**src/rtl/message_assembler.sv**
```systemverilog
// message_assembler: serial-to-word receiver. It hunts for an 8-bit sync
// pattern, reads a LOGSIZE-bit word-count header, then assembles WIDTH-bit
// payload words (MSB first) and writes each one to a BRAM through
// we/waddr/wdata. Long gaps in the bit stream abort the message with err.
//
// Handshake: bit_in is consumed only on cycles where bit_valid=1; there is
// no backpressure, so every valid bit must be taken on the cycle it arrives.
// we is a one-cycle strobe, and waddr/wdata hold their last value while we=0.
//
// Timing of the status outputs: we and err are registered on the edge that
// decides them. busy and done follow the state one cycle later, which puts
// done one cycle after the final we, and drops busy one cycle after done.
module message_assembler #(
    parameter int         WIDTH   = 64,
    parameter int         LOGSIZE = 8,
    parameter logic [7:0] SYNC    = 8'hA5,
    parameter int         TIMEOUT = 1000
) (
    input  logic               clk,
    input  logic               reset,
    input  logic               bit_valid,
    input  logic               bit_in,
    output logic               we,
    output logic [LOGSIZE-1:0] waddr,
    output logic [WIDTH-1:0]   wdata,
    output logic [LOGSIZE-1:0] msg_len,
    output logic               busy,
    output logic               done,
    output logic               err
);

    localparam logic [1:0] ST_IDLE    = 2'd0;
    localparam logic [1:0] ST_HEADER  = 2'd1;
    localparam logic [1:0] ST_PAYLOAD = 2'd2;
    localparam logic [1:0] ST_DONE    = 2'd3;

    // One counter serves both the header and the payload bit positions.
    localparam int MAXB  = (WIDTH > LOGSIZE) ? WIDTH : LOGSIZE;
    localparam int CNT_W = $clog2(MAXB) + 1;

    localparam logic [CNT_W-1:0]   CNT_ONE  = 1;
    localparam logic [LOGSIZE-1:0] ADDR_ONE = 1;
    localparam logic [15:0]        IDLE_ONE = 16'd1;
    localparam logic [15:0]        IDLE_MAX = 16'(TIMEOUT - 1);

    logic [1:0]         r_state;
    // The 8-bit sync window is the 7 stored history bits plus the current bit.
    logic [6:0]         r_sync;
    // The word in flight is the WIDTH-1 stored bits plus the current bit.
    logic [WIDTH-2:0]   r_shift;
    logic [CNT_W-1:0]   r_bit_cnt;
    logic [15:0]        r_idle_cnt;
    logic [LOGSIZE-1:0] r_addr;
    logic               r_we;
    logic [LOGSIZE-1:0] r_waddr;
    logic [WIDTH-1:0]   r_wdata;
    logic [LOGSIZE-1:0] r_msg_len;
    logic               r_busy;
    logic               r_done;
    logic               r_err;

    logic [7:0]         w_sync_next;
    logic [WIDTH-1:0]   w_shift_next;
    logic [LOGSIZE-1:0] w_hdr_val;
    logic               w_hdr_last;
    logic               w_word_last;
    logic               w_msg_last;
    logic               w_timeout;

    // Next-bit views of the shift registers and the end-of-field decodes.
    always_comb begin
        w_sync_next  = {r_sync, bit_in};
        w_shift_next = {r_shift, bit_in};
        w_hdr_val    = w_shift_next[LOGSIZE-1:0];
        w_hdr_last   = (r_bit_cnt == CNT_W'(LOGSIZE - 1));
        w_word_last  = (r_bit_cnt == CNT_W'(WIDTH - 1));
        w_msg_last   = (r_addr == (r_msg_len - ADDR_ONE));
        w_timeout    = !bit_valid && (r_idle_cnt == IDLE_MAX);
    end

    // Receive FSM plus its datapath: sync hunt, header, payload, write strobe.
    always_ff @(posedge clk) begin
        if (reset) begin
            r_state    <= ST_IDLE;
            r_sync     <= '0;
            r_shift    <= '0;
            r_bit_cnt  <= '0;
            r_idle_cnt <= '0;
            r_addr     <= '0;
            r_we       <= 1'b0;
            r_waddr    <= '0;
            r_wdata    <= '0;
            r_msg_len  <= '0;
            r_err      <= 1'b0;
        end else begin
            r_we  <= 1'b0;
            r_err <= 1'b0;
            case (r_state)
                ST_IDLE: begin
                    if (bit_valid) begin
                        r_sync <= w_sync_next[6:0];
                        if (w_sync_next == SYNC) begin
                            r_state    <= ST_HEADER;
                            r_bit_cnt  <= '0;
                            r_idle_cnt <= '0;
                            r_shift    <= '0;
                        end
                    end
                end
                ST_HEADER: begin
                    if (bit_valid) begin
                        r_idle_cnt <= '0;
                        r_shift    <= w_shift_next[WIDTH-2:0];
                        if (w_hdr_last) begin
                            r_bit_cnt <= '0;
                            r_msg_len <= w_hdr_val;
                            r_addr    <= '0;
                            r_state   <= (w_hdr_val == '0) ? ST_DONE : ST_PAYLOAD;
                        end else begin
                            r_bit_cnt <= r_bit_cnt + CNT_ONE;
                        end
                    end else if (w_timeout) begin
                        r_err   <= 1'b1;
                        r_state <= ST_IDLE;
                        r_sync  <= '0;
                    end else begin
                        r_idle_cnt <= r_idle_cnt + IDLE_ONE;
                    end
                end
                ST_PAYLOAD: begin
                    if (bit_valid) begin
                        r_idle_cnt <= '0;
                        r_shift    <= w_shift_next[WIDTH-2:0];
                        if (w_word_last) begin
                            r_bit_cnt <= '0;
                            r_we      <= 1'b1;
                            r_wdata   <= w_shift_next;
                            r_waddr   <= r_addr;
                            r_addr    <= r_addr + ADDR_ONE;
                            if (w_msg_last) begin
                                r_state <= ST_DONE;
                            end
                        end else begin
                            r_bit_cnt <= r_bit_cnt + CNT_ONE;
                        end
                    end else if (w_timeout) begin
                        // The partial word in r_shift is simply abandoned.
                        r_err   <= 1'b1;
                        r_state <= ST_IDLE;
                        r_sync  <= '0;
                    end else begin
                        r_idle_cnt <= r_idle_cnt + IDLE_ONE;
                    end
                end
                ST_DONE: begin
                    // Any bit arriving now is dropped; hunting restarts clean.
                    r_state <= ST_IDLE;
                    r_sync  <= '0;
                end
                default: begin
                    r_state <= ST_IDLE;
                    r_sync  <= '0;
                end
            endcase
        end
    end

    // Status flags registered from the current state.
    always_ff @(posedge clk) begin
        if (reset) begin
            r_busy <= 1'b0;
            r_done <= 1'b0;
        end else begin
            r_busy <= (r_state != ST_IDLE);
            r_done <= (r_state == ST_DONE);
        end
    end

    assign we      = r_we;
    assign waddr   = r_waddr;
    assign wdata   = r_wdata;
    assign msg_len = r_msg_len;
    assign busy    = r_busy;
    assign done    = r_done;
    assign err     = r_err;

endmodule
```
**config.mk**
```make
export PLATFORM = asap7
export DESIGN_NAME = message_assembler
export DESIGN_NICKNAME = d
export VERILOG_FILES = /design/src/rtl/message_assembler.sv
export SDC_FILE = /design/constraint.sdc
export NUM_CORES = 1
export LEC_CHECK = 0
export BUFFER_PORTS_ARGS = -buffer_cell BUFx2_ASAP7_75t_R
export CAP_MARGIN = 5
export CORE_MARGIN = 1.2
export CORE_UTILIZATION = 55
export CORNER = WC
export CTS_BUF_LIST = BUFx4_ASAP7_75t_R BUFx8_ASAP7_75t_R
export CTS_CLUSTER_SIZE = 8
export DETAILED_ROUTE_END_ITERATION = 10
export GPL_ROUTABILITY_DRIVEN = 1
export PLACE_DENSITY = 0.87
export SYNTH_ARGS = -nofsm -noshare
export SYNTH_HDL_FRONTEND = slang
export SYNTH_SLANG_ARGS = --single-unit
```
**constraint.sdc**
```tcl
# times in ps, capacitances in fF
create_clock -name clk -period 750 [get_ports clk]
set_input_delay 37.5 -clock clk [delete_from_list [all_inputs] [get_ports clk]]
set_output_delay 37.5 -clock clk [all_outputs]
set_load 5 [all_outputs]
```
==> results of run 1 <==
-- stage by stage --
stage | cell area, um^2 | util | std cells | power [mW] | hold slack (ps)
2_1_floorplan | 123.7 | - | 926 | 0.2701 | 73.05
3_3_place_gp | 122.4 | 0.5633 | 982 | 0.2701 | 85.61
3_5_place_dp | 122.4 | 0.5633 | 982 | 0.2702 | 86.02
4_1_cts | 128.5 | 0.5912 | 1017 | 0.4261 | 12.38
5_1_grt | 128.5 | 0.5912 | 1017 | 0.4342 | 8.843
6_report | 128.5 | 0.5912 | 1017 | 0.4239 | 11.34
-- per-layer routing --
metal	routed length, um	track usage	part of all wire	up-vias
M1	-	-	-	2948
M2	787	0.1799	0.43	3909
M3	843	0.1387	0.46	308
M4	141	0.02340	0.078	57
M5	44	0.01982	0.024	0
M6	0	0	0	0
M7	0	0	0	-
-- cell families after synthesis --
family	after synthesis	synth area share
flops	187	0.4409
compound gates	207	0.2098
buf+inv	249	0.1307
xor+xnor	18	0.02334
simple gates	265	0.1952
-- cell type report --
| type | instances | area (um^2) |
|---|---|---|
| clock buffers | 17 | 2.901 |
| clock inverters | 14 | 2.872 |
| fillers | 1019 | 88.84 |
| inverters | 102 | 4.505 |
| multi-input cells | 490 | 53.00 |
| flip-flops and latches | 187 | 54.53 |
| well taps | 108 | 3.149 |
| repair buffers | 99 | 7.509 |
-- state kept, by name, indices dropped and copies added (netlist names) --
register	count
r_sync	7
r_shift	63
waddr	8
r_bit_cnt	7
done	1
r_addr	8
r_idle_cnt	16
busy	1
we	1
msg_len	8
err	1
r_state	2
wdata	64
-- worst max-delay path: stages (launching register included) --
cell and delay, ps:
DFFHQNx1 124, OR5x2 104, NOR3x1 38, AND2x4 95, BUFx5 105, NAND2x1 23, OA211x2 57
-- power groups by stage --
stage                     registers [mW]  logic [mW]  clock network (mW)
after floorplan                    0.244      0.0261                   0
after global placement             0.245      0.0252                   0
final                              0.236      0.0256               0.162
after CTS                          0.236      0.0256               0.165
after detailed placement           0.245      0.0252                   0
after global routing               0.236      0.0268               0.172
-- layout by cell type (no fill, tap or decap), drive strengths merged, types with 3 or more instances in the layout --
master   count
XNOR2        7
OR3         25
AO21         8
OAI22       65
AND4         4
NOR3         4
OA21        16
XOR2        11
DFFHQN     187
CKINVDC      6
AOI21        7
OAI21       15
AND5         8
OR2          9
OR5          3
AND3        15
OA211       89
NAND2       93
NOR2        17
OR4          5
INV        110
BUF        116
AND2        81
-- synthesized netlist by cell type, types with 9 or more instances --
cell type    n
AND2x2      79
NOR2x1      17
OA21x2      16
AND3x1      15
DFFHQNx1   187
INVx1      102
BUFx2      125
OR3x1       25
NAND2x1     93
OR2x2        9
OAI21x1     15
XOR2x2      11
OAI22x1     65
BUFx6f      10
BUFx3        9
OA211x2     89
-- worst max path at each step --
stage | start | end | cells past startpoint | slack (ps)
6_report | r_bit_cnt[0] | wdata[60] | 6 | 185
5_1_grt | r_bit_cnt[0] | wdata[38] | 6 | 167
4_1_cts | r_bit_cnt[0] | wdata[60] | 6 | 187
3_5_place_dp | r_bit_cnt[0] | wdata[46] | 6 | 196
3_3_place_gp | r_bit_cnt[0] | wdata[46] | 5 | 205
2_1_floorplan | r_bit_cnt[5] | r_addr[3] | 9 | 276
-- timing repair --
action                                 in CTS  in global routing
setup buffers                               0                  0
hold buffers                                4                  0
endpoints found under the hold margin      13                  0
==> flow_metrics.py, run 1 <==
metrics = {
    "status": {
        "status": "complete, no violations",
    },
    "layout": {
        "final_nets": 901,
        "areaGrowthSynthToFinish_pct": 3.866,
        "drive_gt1_frac": 0.3839,
        "n_antenna_cell": 0,
    },
    "setup_path": {
        "reg2reg_slack_ps": 185,
        "crit_path_start_kind": "flip-flop",
        "critPathMaxFanout": 44,
        "crit_arrival_ps": 675,
        "crit_path_end_kind": "flip-flop",
        "reg2reg_from": "r_bit_cnt[0]",
        "rr_worst_depth": 6,
        "crit_type": "flip-flop to flip-flop",
        "r2r_end": "wdata[60]",
        "required_ps": 860,
    },
    "cts": {
        "numCtsBuffers": 17,
        "cts.sinks": 187,
        "cts_tree": "done",
        "clk_latency_ps": 121,
        "root_buffer": "BUFx4",
        "cts_resized": 0,
        "clk_pin_slew_ps": 33,
        "cts_buffer_depth": 2,
        "htreeDepth": 4,
    },
    "synthesis": {
        "synth_cells": 926,
        "synth_fp_nets": 930,
        "synth.avg_cell_area_um2": 0.1336,
        "ys.flop_type": "DFFHQNx1",
        "ys_top_cells_by_area": "DFFHQNx1 44%, OA211x2 8.4%, OAI22x1 7.7%, BUFx2 7.4%, NAND2x1 6.6%",
        "yosysTopAreaCell": "DFFHQNx1",
        "synth_cell_type_count": 33,
        "ys_seq_area_frac": 0.4409,
        "yosys_register_bits": 187,
        "synth.top_cell.area_share": 0.4409,
        "synthArstFlopShare": 0,
        "ys_warn_count": 1,
        "syn_area_um2": 123.7,
    },
    "floorplanning": {
        "dieArea_um2": 302.6,
        "rows": 54,
        "die_w_um": 17.40,
        "floorplan.initialDensity": 0.5692,
        "ios": 88,
        "fp.dieH_um": 17.40,
        "core_area_um2": 217.3,
    },
    "grt": {
        "grt.overflow.total": 0,
        "grt_max_degree": 97,
        "grt.total_usage": 0.07389,
        "grt_pass1_wl_um": 3024,
        "grt_pass1_vias": 6585,
    },
    "route": {
        "wl_um": 1816,
        "drc": 0,
        "viasPerCell": 7.101,
        "first_pass_iters": 4,
        "postRouteAntennaNets": 0,
        "wl_per_cell_um": 1.786,
        "via_count": 7222,
        "drt_iter0_markers": 208,
    },
    "power": {
        "p_seq_frac": 0.557,
        "ir_drop_uv": 1261,
        "combPwrFrac": 0.060,
        "power_leakage_nw": 1821,
        "switching_power_mw": 0.1119,
        "pwr_density_cell_mw_per_mm2": 3300,
        "intPower_mw": 0.3101,
        "power_frac_clock": 0.383,
        "swShare": 0.2641,
    },
    "flow_run": {
        "maxCapViolations": 0,
    },
    "sta": {
        "worst_slew_pin_slew_ps": 269.9,
        "layout_min_cycle_time_ps": 565.3,
        "finalSetupViolCount": 0,
        "finalHoldViolCount": 0,
        "finalMaxSlewViolations": 0,
        "fin_setup_tns_ps": 0,
        "relSlewSlack": 0.1565,
        "worst_slack_ps": 184.7,
        "rsz0062_at_grt": "no",
        "timing.fmax_mhz": 1769,
        "fin_worst_skew_ps": 12.21,
        "finalCritPeriodShare": 0.7537,
    },
    "placement": {
        "place_hpwl_um": 1224,
        "gp_congestion": 0.5544,
        "io_buffer_count": 87,
        "place_ws_ps": 195.7,
    },
    "min_path": {
        "min_path_type": "input pin to flip-flop",
        "worstHoldEndpoint": "r_addr[0]",
        "hold_start": "reset",
        "min_path_cells": 3,
    },
}
Note: power is estimated with default switching activity, not from simulation.
==> run 2: changes to the inputs <==
==> constraint.sdc (replaced) <==
# times in ps, capacitances in fF
create_clock -name clk -period 546 [get_ports clk]
set_input_delay 27.3 -clock clk [delete_from_list [all_inputs] [get_ports clk]]
set_output_delay 27.3 -clock clk [all_outputs]
set_load 5 [all_outputs]
==> flow_metrics.py, run 2 (synthesis results as in run 1) <==
metrics = {
    "status": {
        "status": "complete, no violations",
    },
    "cts": {
        "cts.sinks": 187,
        "cts_buffer_depth": 2,
        "clk_pin_slew_ps": 29,
        "numCtsBuffers": 17,
        "clk_latency_ps": 119,
        "htreeDepth": 4,
        "root_buffer": "BUFx4",
        "cts_hold_buf": 4,
        "cts_resized": 0,
        "post-cts-setup-buffers": 0,
        "cts_tree": "done",
    },
    "sta": {
        "rsz0062_at_grt": "no",
        "fin_setup_tns_ps": 0,
        "finalSetupViolCount": 0,
        "fin_worst_skew_ps": 9.385,
        "finalHoldViolCount": 0,
        "worst_slew_pin_slew_ps": 184.4,
        "finalMaxSlewViolations": 0,
        "timing.fmax_mhz": 2078,
        "finalCritPeriodShare": 0.8812,
        "relSlewSlack": 0.4238,
        "layout_min_cycle_time_ps": 481.2,
    },
    "route": {
        "drt_iter0_markers": 205,
        "via_count": 7227,
        "viasPerCell": 7.010,
        "first_pass_iters": 4,
        "wl_per_cell_um": 1.790,
        "drc": 0,
        "wl_um": 1845,
        "postRouteAntennaNets": 0,
    },
    "power": {
        "fin_total_pwr_mw": 0.5784,
        "power_leakage_nw": 1859,
        "pwr_density_cell_mw_per_mm2": 4474,
        "ir_drop_uv": 1734,
    },
    "setup_path": {
        "required_ps": 655,
        "crit_type": "flip-flop to flip-flop",
        "crit_path_start_kind": "flip-flop",
        "crit_arrival_ps": 590,
        "crit_path_end_kind": "flip-flop",
        "critPathMaxFanout": 25,
    },
    "layout": {
        "areaGrowthSynthToFinish_pct": 4.515,
        "n_antenna_cell": 0,
        "drive_gt1_frac": 0.3933,
        "final_cell_mix": "187 x DFFHQNx1, 101 x INVx1, 101 x BUFx2",
        "num-fill-cells": 1027,
        "post-route-util": 0.5949,
        "final_nets": 915,
        "mostFrequentLayoutCell": "DFFHQNx1",
        "largest_reg_flops": 64,
    },
    "min_path": {
        "min_path_type": "input pin to flip-flop",
    },
    "grt": {
        "grt_max_degree": 57,
        "grt_pass1_wl_um": 3074,
        "grt.total_usage": 0.07589,
        "grt.overflow.total": 0,
        "grt_pass1_vias": 6624,
    },
    "placement": {
        "io_buffer_count": 87,
        "gp_congestion": 0.5472,
        "place_hpwl_um": 1306,
    },
    "floorplanning": {
        "rows": 54,
        "floorplan.initialDensity": 0.5692,
        "ios": 88,
        "die_w_um": 17.40,
        "dieArea_um2": 302.6,
        "fp.dieH_um": 17.40,
        "core_area_um2": 217.3,
    },
    "flow_run": {
        "maxCapViolations": 0,
    },
}
[run 2: final timing paths]
path | from | to | slack [ps] | cells after the start
setup / recovery | r_bit_cnt[2] | wdata[36] | 65 | 6
hold / removal | reset | r_bit_cnt[5] | 18 | 4
setup reg to reg | r_bit_cnt[2] | wdata[36] | 65 | 6
hold reg to reg | r_idle_cnt[14] | r_idle_cnt[14] | 87 | 1
[run 2: per-stage QoR]
step / cell area, um^2 / hold slack [ps] / worst slack, ps / cells
2_1_floorplan: 123.7 / 62.85 / 71.97 / 926
3_3_place_gp: 123.8 / 84.86 / 80.23 / 996
3_5_place_dp: 123.8 / 85.54 / 74.23 / 996
4_1_cts: 129.3 / 12.72 / 65.19 / 1031
5_1_grt: 129.3 / 8.272 / 48.87 / 1031
6_report: 129.3 / 17.65 / 64.84 / 1031
[run 2: critical path, stage by stage, from the launching register on]
cell and delay [ps]:
DFFHQNx1 109, OR5x2 106, NOR3x1 38, AND2x4 63, BUFx5 74, NAND2x1 20
OA211x2 55
[run 2: layout make-up]
type / count / area, um^2 / area share
clock buffers: 18 / 3.076 / 0.02380
clock inverters: 13 / 2.129 / 0.01647
inverters: 102 / 4.505 / 0.03485
multi-input cells: 490 / 53.00 / 0.4100
flip-flops and latches: 187 / 54.53 / 0.4218
well taps: 108 / 3.149 / 0.02436
repair buffers: 113 / 8.879 / 0.06869
[run 2: report_power, final]
part	total, mW	internal (mW)	switching (mW)	leakage [nW]
registers	0.323	0.321	0.00196	468
clock network	0.218	0.0972	0.121	80.4
logic	0.0371	0.0111	0.0247	1310
[run 2: metal layers]
metal  global-route usage  up-vias  wire length (um)
M1                      -     2976                 -
M2                 0.1856     3866               779
M3                 0.1386      325               855
M4                0.02793       60               166
M5                0.02049        0                44
M6                      0        0                 0
M7                      0        -                 0
==> run 3: changes to the inputs <==
--- a/config.mk
+++ b/config.mk
@@ -7,7 +7,6 @@
 export LEC_CHECK = 0
 export BUFFER_PORTS_ARGS = -buffer_cell BUFx2_ASAP7_75t_R
 export CAP_MARGIN = 5
-export CORE_MARGIN = 1.2
 export CORE_UTILIZATION = 55
 export CORNER = WC
 export CTS_BUF_LIST = BUFx4_ASAP7_75t_R BUFx8_ASAP7_75t_R
==> flow_metrics.py, run 3 (synthesis results as in run 1) <==
metrics = {
    "sta": {
        "worst_slew_pin_slew_ps": 183.9,
        "worst_slack_ps": 43.50,
        "fin_hold_ws_ps": 10.51,
        "finalMaxSlewViolations": 0,
        "fin_worst_skew_ps": 9.885,
        "timing.fmax_mhz": 1990,
        "rsz0062_at_grt": "no",
        "finalCritPeriodShare": 0.9203,
        "finalHoldViolCount": 0,
        "fin_setup_tns_ps": 0,
        "relSlewSlack": 0.4255,
        "finalSetupViolCount": 0,
        "layout_min_cycle_time_ps": 502.5,
    },
    "cts": {
        "numCtsBuffers": 17,
        "post-cts-setup-buffers": 0,
        "root_buffer": "BUFx4",
        "cts_tree": "done",
        "htreeDepth": 4,
        "cts_resized": 0,
        "clk_latency_ps": 118,
        "cts_buffer_depth": 2,
        "clk_pin_slew_ps": 31,
        "cts.sinks": 187,
    },
    "floorplanning": {
        "core_area_um2": 222.1,
        "rows": 55,
        "fp.dieH_um": 17.00,
        "die_w_um": 17.00,
        "dieArea_um2": 288.8,
        "floorplan.initialDensity": 0.5568,
        "ios": 88,
    },
    "setup_path": {
        "crit_path_end_kind": "flip-flop",
        "crit_path_start_kind": "flip-flop",
        "reg2reg_from": "r_state[0]",
        "path_cells": "BUFx2, AND2x2, AO32x2, BUFx5, OA21x2, OA22x2, NOR2x1",
        "crit_path_end": "r_bit_cnt[6]",
        "worst-path-stages": 7,
        "r2r_end": "r_bit_cnt[6]",
        "critPathMaxFanout": 53,
        "rr_worst_depth": 7,
        "reg2reg_slack_ps": 43,
        "critPathSlowestCell": "DFFHQNx1",
        "cp_top_family": "compound AO/OA/AOI/OAI gates",
        "startpoint": "r_state[0]",
        "required_ps": 637,
        "crit_arrival_ps": 594,
        "crit_type": "flip-flop to flip-flop",
        "cpPeakStageDelay_ps": 115,
        "path_buf_inv": 2,
    },
    "placement": {
        "place_hpwl_um": 1295,
        "place_ws_ps": 51.56,
        "gp_congestion": 0.5412,
        "io_buffer_count": 87,
        "dpl.cell_count": 1002,
    },
    "route": {
        "postRouteAntennaNets": 0,
        "drt-m2-wl_um": 797,
        "drc": 0,
        "drt_iter0_markers": 220,
        "route.m4.wl_um": 160,
        "viasPerCell": 7.114,
        "wl_um": 1853,
        "first_pass_iters": 4,
        "wl_per_cell_um": 1.782,
        "via_count": 7399,
        "dr_wl_m3_um": 858,
    },
    "layout": {
        "instances_no_fill": 1040,
        "n_antenna_cell": 0,
        "areaGrowthSynthToFinish_pct": 5.906,
        "drive_gt1_frac": 0.3978,
        "mostFrequentLayoutCell": "DFFHQNx1",
        "largest_reg_flops": 64,
        "final_cell_mix": "187 x DFFHQNx1, 107 x BUFx2, 101 x INVx1",
        "final_nets": 921,
    },
    "min_path": {
        "min_path_cells": 4,
        "min_path_type": "input pin to flip-flop",
    },
    "grt": {
        "grt_pass1_wl_um": 3065,
        "grt.total_usage": 0.07904,
        "grt_max_degree": 54,
        "grt.overflow.total": 0,
        "grt_pass1_vias": 6687,
    },
    "status": {
        "status": "complete, no violations",
    },
    "power": {
        "fin_total_pwr_mw": 0.5900,
        "power_leakage_nw": 1869,
        "ir_drop_uv": 1916,
        "pwr_density_cell_mw_per_mm2": 4504,
    },
    "flow_run": {
        "maxCapViolations": 0,
    },
}
run 3: cell types whose count changed in the layout (fill, tap and decap cells not counted), sizes merged:
cell     delta
BUF         +5
CKINVDC     +5
INV         -3
run 3: power by group:
group	internal [mW]	switching, mW
Clock	0.0977	0.132
Sequential	0.321	0.00201
Combinational	0.0112	0.0247
Total	0.430	0.159
run 3: final cells by class:
| cell class | count | area [um^2] |
|---|---|---|
| timing repair buffer | 119 | 9.258 |
| clock buffer | 17 | 2.901 |
| multi-input combinational | 490 | 53.00 |
| fill | 1013 | 91.14 |
| tap | 110 | 3.208 |
| clock inverter | 15 | 3.587 |
| inverter | 102 | 4.505 |
| sequential | 187 | 54.53 |
run 3: worst register-to-register path, stage by stage (launching register included):
cell	delay [ps]
DFFHQNx1	115
BUFx2	57
AND2x2	36
AO32x2	65
BUFx5	87
OA21x2	63
OA22x2	40
NOR2x1	15
run 3: how the worst min path moves through the flow:
stage	startpoint	end	slack, ps
after CTS	reset	r_idle_cnt[13]	6
after floorplan	bit_in	r_sync[0]	63
after global routing	reset	r_idle_cnt[13]	4
after global placement	r_idle_cnt[14]	r_idle_cnt[14]	86
final	reset	r_idle_cnt[13]	11
after detailed placement	r_idle_cnt[14]	r_idle_cnt[14]	86
run 3: repair_timing:
action,4_1_cts,5_1_grt
hold endpoints to repair,7,0
hold buffers,6,0
setup endpoints to repair,0,0
run 3: per-layer routing:
metal	GRT usage	part of all wire
M7	0	0
M6	0	0
M5	0.01752	0.019
M4	0.02392	0.086
M3	0.1468	0.46
M2	0.2001	0.43
run 3: metrics by stage:
step	instance area [um^2]	util
after floorplan	123.7	-
after global placement	124.1	0.5585
after detailed placement	124.1	0.5585
after CTS	131.0	0.5897
after global routing	131.0	0.5897
final	131.0	0.5897
